Note: the PDK is modified. The flow below ran on ASAP7 with modified .lib files, in which the cells' delays, pin capacitances and power were randomly rescaled. The results are therefore not those of the original ASAP7. The other PDK files (.lef, .gds, wire RC) are unchanged.

File: config.mk
export PLATFORM = asap7
export DESIGN_NAME = seq_packet_bus_sink_flat
export DESIGN_NICKNAME = d
export VERILOG_FILES = /design/src/rtl/seq_packet_bus_sink_if.sv /design/src/rtl/seq_packet_bus_sink.sv /design/src/flat_wrapper.sv
export SDC_FILE = /design/constraint.sdc
export NUM_CORES = 1
export LEC_CHECK = 0
export BUFFER_PORTS_ARGS = -buffer_cell BUFx2_ASAP7_75t_R
export CAP_MARGIN = 30
export CORE_MARGIN = 1
export CORE_UTILIZATION = 55
export CORNER = TC
export DETAILED_ROUTE_END_ITERATION = 7
export PLACE_DENSITY_LB_ADDON = 0.08
export SLEW_MARGIN = 15
export SYNTH_ARGS = -nofsm -noshare
export SYNTH_HDL_FRONTEND = slang
export SYNTH_SLANG_ARGS = --single-unit
export TC_NLDM_LIB_FILES = /design/modified/asap7sc7p5t_AO_RVT_TT_nldm_211120.lib /design/modified/asap7sc7p5t_INVBUF_RVT_TT_nldm_220122.lib /design/modified/asap7sc7p5t_OA_RVT_TT_nldm_211120.lib /design/modified/asap7sc7p5t_SIMPLE_RVT_TT_nldm_211120.lib /design/modified/asap7sc7p5t_SEQ_RVT_TT_nldm_220123.lib
File: constraint.sdc
# times in ps, capacitances in fF
create_clock -name clk -period 371 [get_ports clk]
set_clock_uncertainty 5 [all_clocks]
set_input_delay 18.55 -clock clk [delete_from_list [all_inputs] [get_ports clk]]
set_output_delay 18.55 -clock clk [all_outputs]
set_load 10 [all_outputs]
File: src/rtl/seq_packet_bus_sink_if.sv
// Sequence-packet bus between the last bus node / downstream encoder and the sink.
// master = upstream packet source plus downstream consumer; slave = the sink itself.
interface seq_packet_bus_sink_if #(
    parameter int unsigned PACKET_SIZE = 4,
    parameter int unsigned LL_BITS     = 8,
    parameter int unsigned ML_BITS     = 8,
    parameter int unsigned OFF_BITS    = 16
);
    logic                            i_valid;
    logic [PACKET_SIZE-1:0]          i_strb;
    logic [LL_BITS*PACKET_SIZE-1:0]  i_ll;
    logic [ML_BITS*PACKET_SIZE-1:0]  i_ml;
    logic [OFF_BITS*PACKET_SIZE-1:0] i_offset;
    logic [ML_BITS*PACKET_SIZE-1:0]  i_overlap;
    logic [PACKET_SIZE-1:0]          i_eoj;
    logic [PACKET_SIZE-1:0]          i_delim;
    logic                            i_ready;

    logic                            o_seq_valid;
    logic [LL_BITS-1:0]              o_seq_ll;
    logic [ML_BITS-1:0]              o_seq_ml;
    logic [OFF_BITS-1:0]             o_seq_offset;
    logic [ML_BITS-1:0]              o_seq_overlap;
    logic                            o_seq_eoj;
    logic                            o_seq_delim;
    logic                            o_seq_last;
    logic                            o_seq_ready;

    modport master (
        output i_valid, i_strb, i_ll, i_ml, i_offset, i_overlap, i_eoj, i_delim,
        input  i_ready,
        input  o_seq_valid, o_seq_ll, o_seq_ml, o_seq_offset, o_seq_overlap,
               o_seq_eoj, o_seq_delim, o_seq_last,
        output o_seq_ready
    );

    modport slave (
        input  i_valid, i_strb, i_ll, i_ml, i_offset, i_overlap, i_eoj, i_delim,
        output i_ready,
        output o_seq_valid, o_seq_ll, o_seq_ml, o_seq_offset, o_seq_overlap,
               o_seq_eoj, o_seq_delim, o_seq_last,
        input  o_seq_ready
    );
endinterface

File: src/rtl/seq_packet_bus_sink.sv
// Tail of the sequence-packet bus: buffers one packet and emits its strobed lanes
// in ascending order, one per cycle, while counting jobs and flagging malformed packets.
module seq_packet_bus_sink #(
    parameter int unsigned PACKET_SIZE  = 4,
    parameter int unsigned LL_BITS      = 8,
    parameter int unsigned ML_BITS      = 8,
    parameter int unsigned OFF_BITS     = 16,
    parameter int unsigned JOB_CNT_BITS = 16
) (
    input  logic                    clk,
    input  logic                    rst_n,
    seq_packet_bus_sink_if.slave    bus,
    output logic [JOB_CNT_BITS-1:0] o_job_count,
    output logic                    o_err
);
    logic [PACKET_SIZE-1:0]          rem_q, rem_d;
    logic [LL_BITS*PACKET_SIZE-1:0]  ll_q, ll_d;
    logic [ML_BITS*PACKET_SIZE-1:0]  ml_q, ml_d;
    logic [OFF_BITS*PACKET_SIZE-1:0] off_q, off_d;
    logic [ML_BITS*PACKET_SIZE-1:0]  ovl_q, ovl_d;
    logic [PACKET_SIZE-1:0]          eoj_q, eoj_d;
    logic [PACKET_SIZE-1:0]          delim_q, delim_d;
    logic [JOB_CNT_BITS-1:0]         job_q, job_d;
    logic                            err_q, err_d;

    logic [PACKET_SIZE-1:0] sel_oh;
    logic [PACKET_SIZE-1:0] hi_strb_oh;
    logic                   seq_valid, seq_last, seq_eoj, fire, accept, bad_pkt;

    always_comb begin
        // Lowest remaining lane as a one-hot; zero when the buffer is empty so all data outputs read 0.
        sel_oh    = rem_q & (~rem_q + PACKET_SIZE'(1));
        seq_valid = |rem_q;
        seq_last  = seq_valid && ((rem_q & ~sel_oh) == '0);

        bus.o_seq_ll      = '0;
        bus.o_seq_ml      = '0;
        bus.o_seq_offset  = '0;
        bus.o_seq_overlap = '0;
        seq_eoj           = 1'b0;
        bus.o_seq_delim   = 1'b0;
        for (int unsigned k = 0; k < PACKET_SIZE; k++) begin
            if (sel_oh[k]) begin
                bus.o_seq_ll      = bus.o_seq_ll      | ll_q[k*LL_BITS +: LL_BITS];
                bus.o_seq_ml      = bus.o_seq_ml      | ml_q[k*ML_BITS +: ML_BITS];
                bus.o_seq_offset  = bus.o_seq_offset  | off_q[k*OFF_BITS +: OFF_BITS];
                bus.o_seq_overlap = bus.o_seq_overlap | ovl_q[k*ML_BITS +: ML_BITS];
                seq_eoj           = seq_eoj | eoj_q[k];
                bus.o_seq_delim   = bus.o_seq_delim | delim_q[k];
            end
        end
        bus.o_seq_valid = seq_valid;
        bus.o_seq_last  = seq_last;
        bus.o_seq_eoj   = seq_eoj;

        fire        = seq_valid && bus.o_seq_ready;
        bus.i_ready = (rem_q == '0) || (fire && seq_last);
        accept      = bus.i_valid && bus.i_ready;

        hi_strb_oh = '0;
        for (int unsigned k = 0; k < PACKET_SIZE; k++) begin
            if (bus.i_strb[k]) begin
                hi_strb_oh    = '0;
                hi_strb_oh[k] = 1'b1;
            end
        end
        // eoj may only sit on the highest strobed lane; an empty packet with any eoj is also bad.
        bad_pkt = |(bus.i_eoj & ~bus.i_strb) || |(bus.i_eoj & bus.i_strb & ~hi_strb_oh);

        rem_d   = fire ? (rem_q & ~sel_oh) : rem_q;
        ll_d    = ll_q;
        ml_d    = ml_q;
        off_d   = off_q;
        ovl_d   = ovl_q;
        eoj_d   = eoj_q;
        delim_d = delim_q;
        if (accept) begin
            rem_d   = bus.i_strb;
            ll_d    = bus.i_ll;
            ml_d    = bus.i_ml;
            off_d   = bus.i_offset;
            ovl_d   = bus.i_overlap;
            eoj_d   = bus.i_eoj;
            delim_d = bus.i_delim;
        end

        job_d = (fire && seq_eoj) ? job_q + JOB_CNT_BITS'(1) : job_q;
        err_d = err_q | (accept && bad_pkt);
    end

    always_ff @(posedge clk or negedge rst_n) begin
        if (!rst_n) begin
            rem_q   <= '0;
            ll_q    <= '0;
            ml_q    <= '0;
            off_q   <= '0;
            ovl_q   <= '0;
            eoj_q   <= '0;
            delim_q <= '0;
            job_q   <= '0;
            err_q   <= 1'b0;
        end else begin
            rem_q   <= rem_d;
            ll_q    <= ll_d;
            ml_q    <= ml_d;
            off_q   <= off_d;
            ovl_q   <= ovl_d;
            eoj_q   <= eoj_d;
            delim_q <= delim_d;
            job_q   <= job_d;
            err_q   <= err_d;
        end
    end

    assign o_job_count = job_q;
    assign o_err       = err_q;
endmodule

File: src/flat_wrapper.sv
// flat-port wrapper written by rule: the top's interface ports become plain ports
module seq_packet_bus_sink_flat 
#(
    parameter int unsigned PACKET_SIZE  = 4,
    parameter int unsigned LL_BITS      = 8,
    parameter int unsigned ML_BITS      = 8,
    parameter int unsigned OFF_BITS     = 16,
    parameter int unsigned JOB_CNT_BITS = 16
)
  (clk, rst_n, o_job_count, o_err, bus_i_valid, bus_i_strb, bus_i_ll, bus_i_ml, bus_i_offset, bus_i_overlap, bus_i_eoj, bus_i_delim, bus_i_ready, bus_o_seq_valid, bus_o_seq_ll, bus_o_seq_ml, bus_o_seq_offset, bus_o_seq_overlap, bus_o_seq_eoj, bus_o_seq_delim, bus_o_seq_last, bus_o_seq_ready);
  seq_packet_bus_sink_if #(.PACKET_SIZE(PACKET_SIZE), .LL_BITS(LL_BITS), .ML_BITS(ML_BITS), .OFF_BITS(OFF_BITS)) bus_i ();
  input  logic clk;
  input  logic rst_n;
  output logic [JOB_CNT_BITS-1:0] o_job_count;
  output logic o_err;
  input wire logic [$bits(bus_i.i_valid)-1:0] bus_i_valid;
  input wire logic [$bits(bus_i.i_strb)-1:0] bus_i_strb;
  input wire logic [$bits(bus_i.i_ll)-1:0] bus_i_ll;
  input wire logic [$bits(bus_i.i_ml)-1:0] bus_i_ml;
  input wire logic [$bits(bus_i.i_offset)-1:0] bus_i_offset;
  input wire logic [$bits(bus_i.i_overlap)-1:0] bus_i_overlap;
  input wire logic [$bits(bus_i.i_eoj)-1:0] bus_i_eoj;
  input wire logic [$bits(bus_i.i_delim)-1:0] bus_i_delim;
  output wire logic [$bits(bus_i.i_ready)-1:0] bus_i_ready;
  output wire logic [$bits(bus_i.o_seq_valid)-1:0] bus_o_seq_valid;
  output wire logic [$bits(bus_i.o_seq_ll)-1:0] bus_o_seq_ll;
  output wire logic [$bits(bus_i.o_seq_ml)-1:0] bus_o_seq_ml;
  output wire logic [$bits(bus_i.o_seq_offset)-1:0] bus_o_seq_offset;
  output wire logic [$bits(bus_i.o_seq_overlap)-1:0] bus_o_seq_overlap;
  output wire logic [$bits(bus_i.o_seq_eoj)-1:0] bus_o_seq_eoj;
  output wire logic [$bits(bus_i.o_seq_delim)-1:0] bus_o_seq_delim;
  output wire logic [$bits(bus_i.o_seq_last)-1:0] bus_o_seq_last;
  input wire logic [$bits(bus_i.o_seq_ready)-1:0] bus_o_seq_ready;
  assign bus_i.i_valid = bus_i_valid;
  assign bus_i.i_strb = bus_i_strb;
  assign bus_i.i_ll = bus_i_ll;
  assign bus_i.i_ml = bus_i_ml;
  assign bus_i.i_offset = bus_i_offset;
  assign bus_i.i_overlap = bus_i_overlap;
  assign bus_i.i_eoj = bus_i_eoj;
  assign bus_i.i_delim = bus_i_delim;
  assign bus_i_ready = bus_i.i_ready;
  assign bus_o_seq_valid = bus_i.o_seq_valid;
  assign bus_o_seq_ll = bus_i.o_seq_ll;
  assign bus_o_seq_ml = bus_i.o_seq_ml;
  assign bus_o_seq_offset = bus_i.o_seq_offset;
  assign bus_o_seq_overlap = bus_i.o_seq_overlap;
  assign bus_o_seq_eoj = bus_i.o_seq_eoj;
  assign bus_o_seq_delim = bus_i.o_seq_delim;
  assign bus_o_seq_last = bus_i.o_seq_last;
  assign bus_i.o_seq_ready = bus_o_seq_ready;
  seq_packet_bus_sink #(.PACKET_SIZE(PACKET_SIZE), .LL_BITS(LL_BITS), .ML_BITS(ML_BITS), .OFF_BITS(OFF_BITS), .JOB_CNT_BITS(JOB_CNT_BITS)) u_core (.clk(clk), .rst_n(rst_n), .bus(bus_i), .o_job_count(o_job_count), .o_err(o_err));
endmodule
File: asap7_excerpts/config.mk
# From asap7/config.mk (excerpt)
# The design's config.mk overrides what is set with ?=.
export DONT_USE_CELLS          = *x1p*_ASAP7* *xp*_ASAP7*
export DONT_USE_CELLS          += SDF* ICG*
export PLACE_DENSITY ?= 0.60
export MIN_ROUTING_LAYER       ?= M2
export MIN_CLK_ROUTING_LAYER   ?= M4
export MAX_ROUTING_LAYER       ?= M7
File: asap7_excerpts/tech.lef
# From asap7/lef/asap7_tech_1x_201209.lef (excerpt)
LAYER M1
  TYPE ROUTING ;
  DIRECTION VERTICAL ;
  PITCH 0.036 ;
  WIDTH 0.018 ;
END M1
LAYER M2
  TYPE ROUTING ;
  DIRECTION HORIZONTAL ;
  WIDTH 0.018 ;
  PITCH 0.045 0.036 ;
END M2
LAYER M3
  TYPE ROUTING ;
  DIRECTION VERTICAL ;
  PITCH 0.036 ;
  WIDTH 0.018 ;
END M3
LAYER M4
  TYPE ROUTING ;
  DIRECTION HORIZONTAL ;
  PITCH 0.048 ;
  WIDTH 0.024 ;
END M4
LAYER M5
  TYPE ROUTING ;
  DIRECTION VERTICAL ;
  PITCH 0.048 ;
  WIDTH 0.024 ;
END M5
LAYER M6
  TYPE ROUTING ;
  DIRECTION HORIZONTAL ;
  PITCH 0.064 ;
  WIDTH 0.032 ;
END M6
LAYER M7
  TYPE ROUTING ;
  DIRECTION VERTICAL ;
  PITCH 0.064 ;
  WIDTH 0.032 ;
  TYPE ROUTING ;
  DIRECTION VERTICAL ;
END M7
# From asap7/lef/asap7sc7p5t_28_R_1x_220121a.lef (excerpt)
SITE asap7sc7p5t
  CLASS CORE ;
  SIZE 0.054 BY 0.270 ;
END asap7sc7p5t
File: asap7_excerpts/setRC.tcl
# From asap7/setRC.tcl (excerpt)
# Resistance in kohm and capacitance in fF, per um of wire. Final timing uses extracted values instead.
set_layer_rc -layer M2 -resistance 4.62311E-02 -capacitance 1.84542E-01
set_layer_rc -layer M3 -resistance 3.63251E-02 -capacitance 1.53955E-01
set_layer_rc -layer M4 -resistance 2.03083E-02 -capacitance 1.89434E-01
set_layer_rc -layer M5 -resistance 1.93005E-02 -capacitance 1.71593E-01
set_layer_rc -layer M6 -resistance 1.18619E-02 -capacitance 1.76146E-01
set_layer_rc -layer M7 -resistance 1.25311E-02 -capacitance 1.47030E-01
set_wire_rc -signal -resistance 3.23151E-02 -capacitance 1.73323E-01
set_wire_rc -clock -resistance 5.13971E-02 -capacitance 1.44549E-01
File: asap7_excerpts/modified/cells.lib
/* modified .lib (not the original values) */
/* Excerpt of the modified library that the flow read. It holds, for a selection of cell families,
   the type with the most total area after synthesis. Some cells of the worst setup path after
   synthesis are included. Some of that path's arcs have their delay table, with only the index
   points near the path's slews and loads. Of an arc's conditions, only those that set its delay on
   the path are kept. Further tables are examples, with their first few index points only. Units and
   nominal conditions, the same in each file, are given once. Other cells, attributes and tables are
   omitted. */
/* /design/modified/asap7sc7p5t_AO_RVT_TT_nldm_211120.lib (modified) */
library (asap7sc7p5t_AO_RVT_TT_nldm_211120) {
  delay_model : table_lookup;
  capacitive_load_unit (1,ff);
  leakage_power_unit : "1pW";
  time_unit : "1ps";
  voltage_unit : "1V";
  nom_voltage : 0.7;
  lu_table_template (delay_template_7x7_x1) {
    variable_1 : input_net_transition;
    variable_2 : total_output_net_capacitance;
  }
  cell (AO21x1_ASAP7_75t_R) {
    area : 0.08748;
    leakage_power () {
      value : 83.7198;
    }
    pin (Y) {
      direction : output;
      function : "(A1 * A2) + (B)";
      timing () {
        related_pin : "A2";
        timing_sense : positive_unate;
        timing_type : combinational;
        cell_rise (delay_template_7x7_x1) {
          index_1 ("20, 40");
          index_2 ("2.88, 5.76, 11.52");
          values ( \
            "33.2866, 45.8235, 70.6576", \
            "37.9213, 50.5433, 75.3931" \
          );
        }
      }
    }
    pin (A1) {
      direction : input;
      capacitance : 0.733953;
    }
    pin (A2) {
      direction : input;
      capacitance : 0.752426;
    }
    pin (B) {
      direction : input;
      capacitance : 0.753373;
    }
  }
}
/* /design/modified/asap7sc7p5t_INVBUF_RVT_TT_nldm_220122.lib (modified) */
library (asap7sc7p5t_INVBUF_RVT_TT_nldm_211120) {
  lu_table_template (delay_template_7x7_x1) {
    variable_1 : input_net_transition;
    variable_2 : total_output_net_capacitance;
  }
  cell (BUFx2_ASAP7_75t_R) {
    area : 0.0729;
    leakage_power () {
      value : 100.955;
    }
    pin (Y) {
      direction : output;
      function : "A";
      timing () {
        related_pin : "A";
        timing_sense : positive_unate;
        timing_type : combinational;
        cell_fall (delay_template_7x7_x1) {
          index_1 ("5, 10, 20, 40");
          index_2 ("5.76, 11.52");
          values ( \
            "23.8346, 32.4482", \
            "25.3544, 33.9685", \
            "28.4938, 37.1986", \
            "34.4481, 43.0968" \
          );
        }
      }
    }
    pin (A) {
      direction : input;
      capacitance : 0.603735;
    }
  }
  cell (INVx1_ASAP7_75t_R) {
    area : 0.04374;
    leakage_power () {
      value : 43.485;
    }
    pin (Y) {
      direction : output;
      function : "!A";
    }
    pin (A) {
      direction : input;
      capacitance : 0.650924;
    }
  }
  cell (INVx3_ASAP7_75t_R) {
    area : 0.0729;
    pin (Y) {
      direction : output;
      function : "!A";
      timing () {
        related_pin : "A";
        timing_sense : negative_unate;
        timing_type : combinational;
        cell_fall (delay_template_7x7_x1) {
          index_1 ("40, 80");
          index_2 ("2.88, 5.76");
          values ( \
            "21.7831, 29.9852", \
            "28.6872, 40.0964" \
          );
        }
      }
    }
    pin (A) {
      direction : input;
      capacitance : 1.8552;
    }
  }
}
/* /design/modified/asap7sc7p5t_OA_RVT_TT_nldm_211120.lib (modified) */
library (asap7sc7p5t_OA_RVT_TT_nldm_211120) {
  lu_table_template (delay_template_7x7_x1) {
    variable_1 : input_net_transition;
    variable_2 : total_output_net_capacitance;
  }
  power_lut_template (power_template_7x7_x1) {
    variable_1 : input_transition_time;
    variable_2 : total_output_net_capacitance;
  }
  cell (OA21x2_ASAP7_75t_R) {
    area : 0.10206;
    leakage_power () {
      value : 92.4674;
    }
    pin (Y) {
      direction : output;
      function : "(A1 * B) + (A2 * B)";
      internal_power () {
        related_pin : "B";
        when : "(!A1 * A2)";
        rise_power (power_template_7x7_x1) {
          index_1 ("5, 10");
          index_2 ("1.44, 2.88");
          values ( \
            "0.120142, 0.125948", \
            "0.117581, 0.123212" \
          );
        }
      }
    }
    pin (A1) {
      direction : input;
      capacitance : 0.504762;
    }
    pin (A2) {
      direction : input;
      capacitance : 0.532251;
    }
    pin (B) {
      direction : input;
      capacitance : 0.521115;
    }
  }
  cell (OAI22x1_ASAP7_75t_R) {
    area : 0.1458;
    pin (Y) {
      direction : output;
      function : "(!A1 * !A2) + (!B1 * !B2)";
      timing () {
        related_pin : "B2";
        timing_sense : negative_unate;
        timing_type : combinational;
        when : "(A1 * A2 * !B1)";
        cell_rise (delay_template_7x7_x1) {
          index_1 ("20, 40");
          index_2 ("0.72, 1.44, 2.88");
          values ( \
            "19.4467, 22.7869, 29.2574", \
            "25.3102, 29.5946, 37.0012" \
          );
        }
      }
    }
    pin (A1) {
      direction : input;
      capacitance : 0.973946;
    }
    pin (A2) {
      direction : input;
      capacitance : 1.09946;
    }
    pin (B1) {
      direction : input;
      capacitance : 0.890661;
    }
    pin (B2) {
      direction : input;
      capacitance : 1.02083;
    }
  }
}
/* /design/modified/asap7sc7p5t_SIMPLE_RVT_TT_nldm_211120.lib (modified) */
library (asap7sc7p5t_SIMPLE_RVT_TT_nldm_211120) {
  lu_table_template (delay_template_7x7_x1) {
    variable_1 : input_net_transition;
    variable_2 : total_output_net_capacitance;
  }
  power_lut_template (power_template_7x7_x1) {
    variable_1 : input_transition_time;
    variable_2 : total_output_net_capacitance;
  }
  cell (AND2x2_ASAP7_75t_R) {
    area : 0.08748;
    leakage_power () {
      value : 74.893;
    }
    pin (Y) {
      direction : output;
      function : "(A * B)";
      timing () {
        related_pin : "A";
        timing_sense : positive_unate;
        timing_type : combinational;
        cell_rise (delay_template_7x7_x1) {
          index_1 ("5, 10");
          index_2 ("1.44, 2.88, 5.76");
          values ( \
            "18.6405, 22.0778, 28.0498", \
            "19.8025, 23.2294, 29.2244" \
          );
        }
      }
    }
    pin (A) {
      direction : input;
      capacitance : 0.662157;
    }
    pin (B) {
      direction : input;
      capacitance : 0.721061;
    }
  }
  cell (MAJx2_ASAP7_75t_R) {
    area : 0.13122;
    leakage_power () {
      value : 145.514;
    }
    pin (Y) {
      direction : output;
      function : "(A * B) + (A * C) + (B * C)";
      timing () {
        related_pin : "A";
        timing_sense : positive_unate;
        timing_type : combinational;
        cell_rise (delay_template_7x7_x1) {
          index_1 ("5, 10");
          index_2 ("1.44, 2.88");
          values ( \
            "19.1897, 22.5949", \
            "20.496, 23.8944" \
          );
        }
      }
    }
    pin (A) {
      direction : input;
      capacitance : 0.711165;
    }
    pin (B) {
      direction : input;
      capacitance : 1.34197;
    }
    pin (C) {
      direction : input;
      capacitance : 1.14122;
    }
  }
  cell (NAND2x1_ASAP7_75t_R) {
    area : 0.08748;
    leakage_power () {
      value : 82.112;
    }
    pin (Y) {
      direction : output;
      function : "(!A) + (!B)";
      timing () {
        related_pin : "A";
        timing_sense : negative_unate;
        timing_type : combinational;
        cell_rise (delay_template_7x7_x1) {
          index_1 ("5, 10");
          index_2 ("0.72, 1.44, 2.88");
          values ( \
            "9.33939, 12.0072, 17.2105", \
            "10.8833, 13.6386, 18.8246" \
          );
        }
      }
      internal_power () {
        related_pin : "B";
        rise_power (power_template_7x7_x1) {
          index_1 ("5, 10");
          index_2 ("0.72, 1.44, 2.88");
          values ( \
            "0.182261, 0.189512, 0.195384", \
            "0.175091, 0.180771, 0.187342" \
          );
        }
      }
    }
    pin (A) {
      direction : input;
      capacitance : 0.940674;
    }
    pin (B) {
      direction : input;
      capacitance : 0.940814;
    }
  }
  cell (OR2x2_ASAP7_75t_R) {
    area : 0.08748;
    pin (Y) {
      direction : output;
      function : "(A) + (B)";
      timing () {
        related_pin : "A";
        timing_sense : positive_unate;
        timing_type : combinational;
        cell_fall (delay_template_7x7_x1) {
          index_1 ("20, 40, 80");
          index_2 ("1.44, 2.88");
          values ( \
            "34.3594, 38.6757", \
            "40.2153, 44.568", \
            "48.7968, 53.4067" \
          );
        }
      }
    }
    pin (A) {
      direction : input;
      capacitance : 0.496583;
    }
    pin (B) {
      direction : input;
      capacitance : 0.510349;
    }
  }
  cell (OR3x1_ASAP7_75t_R) {
    area : 0.08748;
    leakage_power () {
      value : 67.1748;
    }
    pin (Y) {
      direction : output;
      function : "(A) + (B) + (C)";
    }
    pin (A) {
      direction : input;
      capacitance : 0.579679;
    }
    pin (B) {
      direction : input;
      capacitance : 0.542001;
    }
    pin (C) {
      direction : input;
      capacitance : 0.542281;
    }
  }
  cell (TIEHIx1_ASAP7_75t_R) {
    area : 0.04374;
    leakage_power () {
      value : 0.464721;
    }
    pin (H) {
      direction : output;
      function : "1";
    }
  }
  cell (XNOR2x2_ASAP7_75t_R) {
    area : 0.16038;
    leakage_power () {
      value : 160.845;
    }
    pin (Y) {
      direction : output;
      function : "(A * B) + (!A * !B)";
      timing () {
        related_pin : "A";
        timing_sense : positive_unate;
        timing_type : combinational;
        when : "B";
        cell_rise (delay_template_7x7_x1) {
          index_1 ("5, 10");
          index_2 ("1.44, 2.88, 5.76");
          values ( \
            "25.2488, 29.5099, 36.8276", \
            "26.5801, 30.8406, 38.1598" \
          );
        }
      }
    }
    pin (A) {
      direction : input;
      capacitance : 1.15746;
    }
    pin (B) {
      direction : input;
      capacitance : 1.11901;
    }
  }
}
/* /design/modified/asap7sc7p5t_SEQ_RVT_TT_nldm_220123.lib (modified) */
library (asap7sc7p5t_SEQ_RVT_TT_nldm_220123) {
  lu_table_template (delay_template_7x7) {
    variable_1 : input_net_transition;
    variable_2 : total_output_net_capacitance;
  }
  power_lut_template (passive_power_template_7x1) {
    variable_1 : input_transition_time;
  }
  cell (DFFASRHQNx1_ASAP7_75t_R) {
    area : 0.37908;
    leakage_power () {
      value : 135.621;
    }
    pin (QN) {
      direction : output;
      function : "IQN";
      timing () {
        related_pin : "CLK";
        timing_sense : non_unate;
        timing_type : rising_edge;
        cell_rise (delay_template_7x7) {
          index_1 ("5, 10");
          index_2 ("1.44, 2.88, 5.76, 11.52");
          values ( \
            "68.3318, 78.6519, 95.7215, 125.098", \
            "70.4167, 80.7438, 97.8145, 127.192" \
          );
        }
      }
    }
    pin (CLK) {
      direction : input;
      capacitance : 0.532334;
      internal_power () {
        when : "(!D * !RESETN * !SETN * !QN)";
        rise_power (passive_power_template_7x1) {
          index_1 ("5, 10");
          values ( \
            "0.18157, 0.179593" \
          );
        }
      }
    }
    pin (D) {
      direction : input;
      capacitance : 0.645931;
    }
    pin (RESETN) {
      direction : input;
      capacitance : 0.850758;
    }
    pin (SETN) {
      direction : input;
      capacitance : 1.24137;
    }
    ff (IQN,IQNN) {
      clear : "!SETN";
      clocked_on : "CLK";
      next_state : "!D";
      preset : "!RESETN";
    }
  }
}
# results with the modified .lib
Word level (Yosys, flattened, before mapping)
Index checks and enable logic that the tools add are counted.
{"block": "word_totals", "reg_bits": 189, "wordCells": 83}
{"block": "op_classes", "add_sub_neg": 2, "muxes": 30, "n_bitwise": 28, "n_reduce_logical": 14}
{"cell": "$mux 8", "count": 12}
{"cell": "$or 8x8->8", "count": 9}
{"cell": "$mux 16", "count": 4}
{"cell": "$or 16x16->16", "count": 3}
{"cell": "$and 4x4->4", "count": 5}
{"cell": "$add 16x1->16 const B", "count": 1}
{"cell": "$not 4->4", "count": 4}
{"cell": "$mux 4", "count": 3}
{"cell": "$reduce_or 4->1", "count": 3}
{"cell": "$mux 1", "count": 9}
{"cell": "$logic_not 4->1", "count": 2}
{"cell": "$or 1x1->1", "count": 7}
{"cell": "$logic_and 1x1->1", "count": 6}
{"cell": "$add 4x1->4 const B", "count": 1}
{"cell": "$mux 3", "count": 1}
{"cell": "$logic_or 1x1->1", "count": 2}
{"cell": "$mux 2", "count": 1}
{"cell": "$reduce_bool 2->1", "count": 1}

Longest topological paths before layout
{"block": "depth", "ltp_word": 12, "mapped_depth": 8, "ltp_nobuf": 5}

Worst setup path before layout
Ideal clock, no wire load.
{"block": "synth_timing", "path_type": "register to output", "from": "reg u_core.rem_q[1]", "to": "out bus_o_seq_ll[4]", "arrival_ps": 322.6, "required_time_ps": 347.4, "path_slack_ps": 24.9, "path_stages_with_launch": 7, "path_cell_list": "DFFASRHQNx1 > INVx3 > OR2x2 > BUFx2 > BUFx2 > OAI22x1 > AO21x1"}
{"block": "synth_via", "elab_chain_cells": 8}
{"element": "start: declaration", "line_no": "seq_packet_bus_sink.sv:16", "source": "logic [PACKET_SIZE-1:0] rem_q, rem_d;"}
{"element": "start signal: assignment", "line_no": "seq_packet_bus_sink.sv:103", "source": "rem_q <= rem_d;"}
{"element": "$not 4->4", "line_no": "seq_packet_bus_sink.sv:32", "source": "sel_oh = rem_q & (~rem_q + PACKET_SIZE'(1));"}
{"element": "$add 4x1->4", "line_no": "seq_packet_bus_sink.sv:32"}
{"element": "$and 4x4->4 *", "line_no": "seq_packet_bus_sink.sv:32"}
{"element": "$mux 8", "line_no": "seq_packet_bus_sink.sv:43", "source": "if (sel_oh[k]) begin"}
{"element": "$or 8x8->8", "line_no": "seq_packet_bus_sink.sv:44", "source": "bus.o_seq_ll = bus.o_seq_ll | ll_q[k*LL_BITS +: LL_BITS];"}
{"element": "$mux 8", "line_no": "seq_packet_bus_sink.sv:43"}
{"element": "$or 8x8->8", "line_no": "seq_packet_bus_sink.sv:44"}
{"element": "$mux 8 *", "line_no": "seq_packet_bus_sink.sv:43"}
{"element": "end: declaration", "line_no": "flat_wrapper.sv:26", "source": "output wire logic [$bits(bus_i.o_seq_ll)-1:0] bus_o_seq_ll;"}
Every way passes the cells marked *; elsewhere a longest branch is shown, timed or not.

Worst setup path in the final report
{"block": "layout_timing", "from": "reg u_core.rem_q[1]", "to": "out bus_o_seq_offset[6]"}
{"block": "layout_via", "elab_chain_cells": 8}
{"element": "$not 4->4", "line_no": "seq_packet_bus_sink.sv:32"}
{"element": "$add 4x1->4", "line_no": "seq_packet_bus_sink.sv:32"}
{"element": "$and 4x4->4 *", "line_no": "seq_packet_bus_sink.sv:32"}
{"element": "$mux 16", "line_no": "seq_packet_bus_sink.sv:43"}
{"element": "$or 16x16->16", "line_no": "seq_packet_bus_sink.sv:46", "source": "bus.o_seq_offset = bus.o_seq_offset | off_q[k*OFF_BITS +: OFF_BITS];"}
{"element": "$mux 16", "line_no": "seq_packet_bus_sink.sv:43"}
{"element": "$or 16x16->16", "line_no": "seq_packet_bus_sink.sv:46"}
{"element": "$mux 16 *", "line_no": "seq_packet_bus_sink.sv:43"}
{"element": "end: declaration", "line_no": "flat_wrapper.sv:28", "source": "output wire logic [$bits(bus_i.o_seq_offset)-1:0] bus_o_seq_offset;"}
Marked as above.

Cells and area after synthesis, for the excerpt's cell types
{"cell_type": "DFFASRHQNx1", "count": 189, "total_area_um2": 71.646}
{"cell_type": "OA21x2", "count": 177, "total_area_um2": 18.065}
{"cell_type": "NAND2x1", "count": 170, "total_area_um2": 14.872}
{"cell_type": "OAI22x1", "count": 34, "total_area_um2": 4.957}
{"cell_type": "BUFx2", "count": 65, "total_area_um2": 4.738}
{"cell_type": "AO21x1", "count": 49, "total_area_um2": 4.287}
{"cell_type": "OR3x1", "count": 32, "total_area_um2": 2.799}
{"cell_type": "XNOR2x2", "count": 11, "total_area_um2": 1.764}
{"cell_type": "INVx1", "count": 24, "total_area_um2": 1.050}
{"cell_type": "AND2x2", "count": 4, "total_area_um2": 0.350}
{"cell_type": "OR2x2", "count": 4, "total_area_um2": 0.350}
{"cell_type": "MAJx2", "count": 1, "total_area_um2": 0.131}
{"cell_type": "INVx3", "count": 1, "total_area_um2": 0.073}
{"cell_type": "TIEHIx1", "count": 1, "total_area_um2": 0.044}
{"cell_type": "other types (13)", "count": 81, "total_area_um2": 9.506}
{"cell_type": "total", "count": 843, "total_area_um2": 134.632}

Slew, load and delay along the worst setup path after synthesis
Ideal clock, no wire load.
{"block": "synth_launch", "path_type": "register to output", "launch_clk_at_ps": 0.0}
{"cell_type": "DFFASRHQNx1", "arc": "CLK to QN", "edges": "rise to rise", "input_slew_ps": 0.0, "fanout": 6, "load_fF": 5.70, "cell_delay_ps": 93.3}
{"cell_type": "INVx3", "arc": "A to Y", "edges": "rise to fall", "input_slew_ps": 75.9, "fanout": 10, "load_fF": 5.46, "cell_delay_ps": 37.9}
{"cell_type": "OR2x2", "arc": "A to Y", "edges": "fall to fall", "input_slew_ps": 43.1, "fanout": 1, "load_fF": 0.60, "cell_delay_ps": 38.3}
{"cell_type": "BUFx2", "arc": "A to Y", "edges": "fall to fall", "input_slew_ps": 11.6, "fanout": 7, "load_fF": 6.64, "cell_delay_ps": 27.2}
{"cell_type": "BUFx2", "arc": "A to Y", "edges": "fall to fall", "input_slew_ps": 23.6, "fanout": 10, "load_fF": 10.07, "cell_delay_ps": 36.1}
{"cell_type": "OAI22x1", "arc": "B2 to Y", "edges": "fall to rise", "input_slew_ps": 33.7, "fanout": 1, "load_fF": 0.75, "cell_delay_ps": 23.6}
{"cell_type": "AO21x1", "arc": "A2 to Y", "edges": "rise to rise", "input_slew_ps": 28.7, "fanout": 1, "load_fF": 10.00, "cell_delay_ps": 66.2}
{"block": "synth_capture", "arrival_ps": 322.6, "required_time_ps": 347.5, "path_slack_ps": 24.9}

# results with the modified .lib
==> impl_metrics.prom <==
# TYPE chip_impl_metric gauge
chip_impl_metric{name="grt_pass1_vias",unit=""} 10750
chip_impl_info{name="failed_checks",value="negative hold slack, negative setup slack"} 1
chip_impl_info{name="ys_top_cells_by_area",value="DFFASRHQNx1_ASAP7_75t_R 53%, OA21x2_ASAP7_75t_R 13%, NAND2x1_ASAP7_75t_R 11%, OAI22x1_ASAP7_75t_R 3.7%, BUFx2_ASAP7_75t_R 3.5%"} 1
chip_impl_metric{name="worst-path-buf-inv",unit=""} 4
chip_impl_metric{name="first_pass_grt_wire_length",unit="µm"} 5348
chip_impl_info{name="worstPathCellList",value="BUFx6f > INVx8 > BUFx6f > OR3x1 > OA211x2 > AO21x1 > OAI21x1 > BUFx6f"} 1
chip_impl_metric{name="finalCriticalPeriod",unit="ps"} 398.6
chip_impl_metric{name="setup.reg_to_reg.worst_slack",unit="ps"} -20
chip_impl_info{name="most-common-layout-cells",value="807 x BUFx2_ASAP7_75t_R, 189 x DFFASRHQNx1_ASAP7_75t_R, 189 x TIEHIx1_ASAP7_75t_R"} 1
chip_impl_metric{name="vias",unit=""} 13770
chip_impl_info{name="clk_root_buffer_cell",value="BUFx4_ASAP7_75t_R"} 1
chip_impl_metric{name="final-setup-viol-count",unit=""} 82
chip_impl_info{name="status",value="finished, violations left"} 1
chip_impl_metric{name="reg2regPathDepth",unit=""} 9
chip_impl_info{name="endpoint_kind",value="output pin"} 1
chip_impl_info{name="top_usage_layer",value="M2"} 1
chip_impl_info{name="layout_commonest_cell",value="BUFx2_ASAP7_75t_R"} 1
chip_impl_metric{name="ant_nets",unit=""} 0
chip_impl_metric{name="dieWidth",unit="µm"} 17.65
chip_impl_metric{name="post-route-util",unit="%"} 91.94
chip_impl_info{name="worstReg2RegEnd",value="u_core.ml_q[21]"} 1
chip_impl_metric{name="hold_path_depth",unit=""} 3
chip_impl_metric{name="rows",unit=""} 57
chip_impl_metric{name="synthesis_stage_register_bit_count",unit=""} 189
chip_impl_metric{name="clock_tree.htree_level_count",unit=""} 4
chip_impl_metric{name="maxCapViolations",unit=""} 0
chip_impl_metric{name="grt_overflow",unit=""} 0
chip_impl_metric{name="worstSkewPairLatency",unit="ps"} 80
chip_impl_metric{name="syn2layout_area_growth",unit="%"} 64.01
chip_impl_metric{name="critPathRequiredTime",unit="ps"} 347
chip_impl_info{name="critPathMostFrequentCell",value="BUFx6f_ASAP7_75t_R"} 1
chip_impl_metric{name="core_area",unit="µm²"} 240.2
chip_impl_metric{name="cts.clk_slew.worst_paths",unit="ps"} 18
chip_impl_metric{name="grt_use_m4",unit="%"} 3.872
chip_impl_metric{name="synth_area",unit="µm²"} 134.6
chip_impl_metric{name="detail_route.drc_violations",unit=""} 0
chip_impl_metric{name="power_per_cell_area",unit="mW/mm²"} 18300
chip_impl_metric{name="cts-buffers-inserted",unit=""} 17
chip_impl_metric{name="grt_use_m3",unit="%"} 26.94
chip_impl_metric{name="use_m2",unit="%"} 31.54
chip_impl_metric{name="synth_top_cell_area_share",unit="%"} 53.22
chip_impl_metric{name="worst_hold_slack",unit="ps"} -24.97
chip_impl_metric{name="drtIter0Drc",unit=""} 357
chip_impl_info{name="hold-path-endpoint",value="u_core.rem_q[0]"} 1
chip_impl_metric{name="ios",unit=""} 238
chip_impl_metric{name="critical-path-max-stage-delay",unit="ps"} 79
chip_impl_metric{name="slew_headroom",unit="%"} 54.96
chip_impl_metric{name="fp.dieArea",unit="µm²"} 311.3
chip_impl_metric{name="global_route.usage.total",unit="%"} 13.50
chip_impl_metric{name="irDropWorstVdd",unit="V"} 0.009393
chip_impl_metric{name="crit_fanout",unit=""} 7
chip_impl_metric{name="worstMarginPinSlew",unit="ps"} 144.1
chip_impl_metric{name="synth.yosys.warnings",unit=""} 1
chip_impl_metric{name="antennaDiodeCount",unit=""} 0
chip_impl_metric{name="final_hold_violation_count",unit=""} 33
chip_impl_info{name="worst_hold_startpoint",value="bus_i_strb[0]"} 1
chip_impl_metric{name="post-dp-hpwl",unit="µm"} 2081
chip_impl_metric{name="grt_max_degree",unit=""} 63
chip_impl_metric{name="min_period_over_period",unit="%"} 107.4
chip_impl_metric{name="fmaxAchievable",unit="MHz"} 2509
chip_impl_metric{name="cts.path.max_buffers",unit=""} 2
chip_impl_metric{name="length_of_the_first_detailed_routing_pass_in_iterations",unit=""} 4
chip_impl_info{name="rsz0062_at_grt",value="true"} 1
chip_impl_metric{name="yosysSeqAreaShare",unit="%"} 53.22
chip_impl_metric{name="dieHeight",unit="µm"} 17.65
chip_impl_metric{name="syn-mean-instance-area",unit="µm²"} 0.1597
chip_impl_metric{name="synthesis.instances",unit=""} 843
chip_impl_info{name="timing.hold.worst.class",value="input pin to flip-flop"} 1
chip_impl_metric{name="viasPerCell",unit=""} 6.846
chip_impl_metric{name="timing.final.max_slew_violations",unit=""} 0
chip_impl_metric{name="starting_utilization_of_the_core_area",unit="%"} 56.06
chip_impl_metric{name="worst_ep_arrival_time",unit="ps"} 375
chip_impl_metric{name="buffer_ports.inserted",unit=""} 237
chip_impl_metric{name="cellLeakagePower",unit="nW"} 110.9
chip_impl_info{name="synth.largest_area_cell",value="DFFASRHQNx1_ASAP7_75t_R"} 1
chip_impl_info{name="cp-start-kind",value="flip-flop"} 1
chip_impl_metric{name="cts_num_sinks",unit=""} 189
chip_impl_info{name="critPathSlowestCell",value="DFFASRHQNx1_ASAP7_75t_R"} 1
chip_impl_metric{name="drive_gt1_share",unit="%"} 61.28
chip_impl_metric{name="yosys.cell_types.count",unit=""} 27
chip_impl_metric{name="globalplace.congestion",unit=""} 0.5580
chip_impl_info{name="worst_path_dominant_cell_family",value="compound AO/OA/AOI/OAI gates"} 1
chip_impl_metric{name="final_critical_path_setup_slack",unit="ps"} -27.64
chip_impl_info{name="clock_tree_from_tritoncts",value="done"} 1
chip_impl_metric{name="fin_nets",unit=""} 2061
chip_impl_info{name="regToRegStartpoint",value="u_core.rem_q[1]"} 1
chip_impl_metric{name="wl_per_cell",unit="µm"} 2.332
chip_impl_metric{name="p_total",unit="mW"} 4.040
chip_impl_info{name="timing.setup.critical_path_class",value="flip-flop to output pin"} 1
chip_impl_metric{name="routed_wl",unit="µm"} 4692
-- Yosys cell counts --
library cell,number
INVx3_ASAP7_75t_R,1
OR2x2_ASAP7_75t_R,4
TIEHIx1_ASAP7_75t_R,1
OA211x2_ASAP7_75t_R,25
INVx1_ASAP7_75t_R,24
AO32x1_ASAP7_75t_R,1
BUFx6f_ASAP7_75t_R,2
AND4x1_ASAP7_75t_R,1
XNOR2x2_ASAP7_75t_R,11
BUFx2_ASAP7_75t_R,65
XOR2x2_ASAP7_75t_R,1
AO221x1_ASAP7_75t_R,1
OR3x1_ASAP7_75t_R,32
NAND2x1_ASAP7_75t_R,170
OAI21x1_ASAP7_75t_R,28
OAI22x1_ASAP7_75t_R,34
DFFASRHQNx1_ASAP7_75t_R,189
BUFx3_ASAP7_75t_R,1
XNOR2x1_ASAP7_75t_R,3
AND3x1_ASAP7_75t_R,4
MAJx2_ASAP7_75t_R,1
OA21x2_ASAP7_75t_R,177
OR4x1_ASAP7_75t_R,9
OR5x1_ASAP7_75t_R,4
NAND3x1_ASAP7_75t_R,1
AO21x1_ASAP7_75t_R,49
AND2x2_ASAP7_75t_R,4
-- routing by layer --
layer	up-vias	wire length, µm
M7	-	0
M6	0	0
M5	0	266
M4	251	739
M3	1627	2439
M2	7109	1247
M1	4787	-
-- worst register-to-register path, delay by kind of cell (launching register included) --
| family | cells | stage delay (ps) |
|---|---|---|
| AND/OR/NAND/NOR | 3 | 120 |
| buffers and inverters | 4 | 106 |
| AO/OA/AOI/OAI | 2 | 62 |
| flip-flops | 1 | 79 |
-- repair_timing --
action | 4_1_cts | 5_1_grt
pin swaps | 13 | 21
endpoints found under the hold margin | 248 | 171
cloned | 5 | 5
setup buffers | 6 | 6
endpoints found under the setup margin | 42 | 161
hold buffers | 279 | 336
-- stage by stage --
stage,cells,setup TNS [ps],setup slack (ps),area (µm²)
3_3_place_gp,1343,0,20.34,161.9
4_1_cts,1665,-490.9,-18.93,193.8
5_1_grt,2012,-1260,-38.22,220.8
2_1_floorplan,1031,0,24.87,142.9
6_report,2012,-984.1,-27.64,220.8
3_5_place_dp,1343,0,15.51,161.9
-- registers in the layout, summed over array words and instances (netlist names) --
signal,cells
u_core.off_q,64
u_core.ll_q,32
u_core.ml_q,32
u_core.ovl_q,32
u_core.o_job_count,16
u_core.delim_q,4
u_core.eoj_q,4
u_core.rem_q,4
u_core.o_err,1
-- worst max-delay path by stage --
stage	start	to	slack, ps	cells after the start
global route	u_core.rem_q[1]	bus_o_seq_offset[4]	-38	8
floorplan	u_core.rem_q[1]	bus_o_seq_ll[4]	25	6
detailed placement	u_core.rem_q[2]	u_core.o_job_count[14]	16	6
CTS	u_core.rem_q[1]	bus_o_seq_offset[15]	-19	8
global placement	u_core.rem_q[2]	u_core.o_job_count[8]	20	6
finish	u_core.rem_q[1]	bus_o_seq_offset[6]	-28	8
-- power breakdown --
group / leakage (nW) / total, mW / switching, mW / internal [mW]
sequential: 16.9 / 0.973 / 0.256 / 0.717
combinational: 87.7 / 2.60 / 1.64 / 0.968
clock: 6.40 / 0.462 / 0.289 / 0.173
total: 111 / 4.04 / 2.18 / 1.86
-- final cells by class --
type	instances	area, µm²
Sequential cell	189	71.65
Inverter	25	1.239
Fill cell	666	19.36
Timing Repair Buffer	902	72.77
Clock inverter	11	2.114
Clock buffer	21	4.330
Multi-Input combinational cell	561	57.12
Tap cell	114	3.324
Tie cell	189	8.267
-- kinds of logic (layout without fill, tap and decap cells) --
| logic type | count (synthesis) | count (layout) | synth area share [%] |
|---|---|---|---|
| flip-flops | 189 | 189 | 53.22 |
| other | 1 | 189 | 0.03249 |
| AND/OR/NAND/NOR | 229 | 229 | 15.13 |
| adder cells (fa/ha/maj) | 1 | 1 | 0.09747 |
| XOR/XNOR | 15 | 15 | 1.819 |
| buffers and inverters | 93 | 959 | 4.635 |
| AO/OA/AOI/OAI | 315 | 316 | 25.07 |
Power figures use the tool's default switching activity.
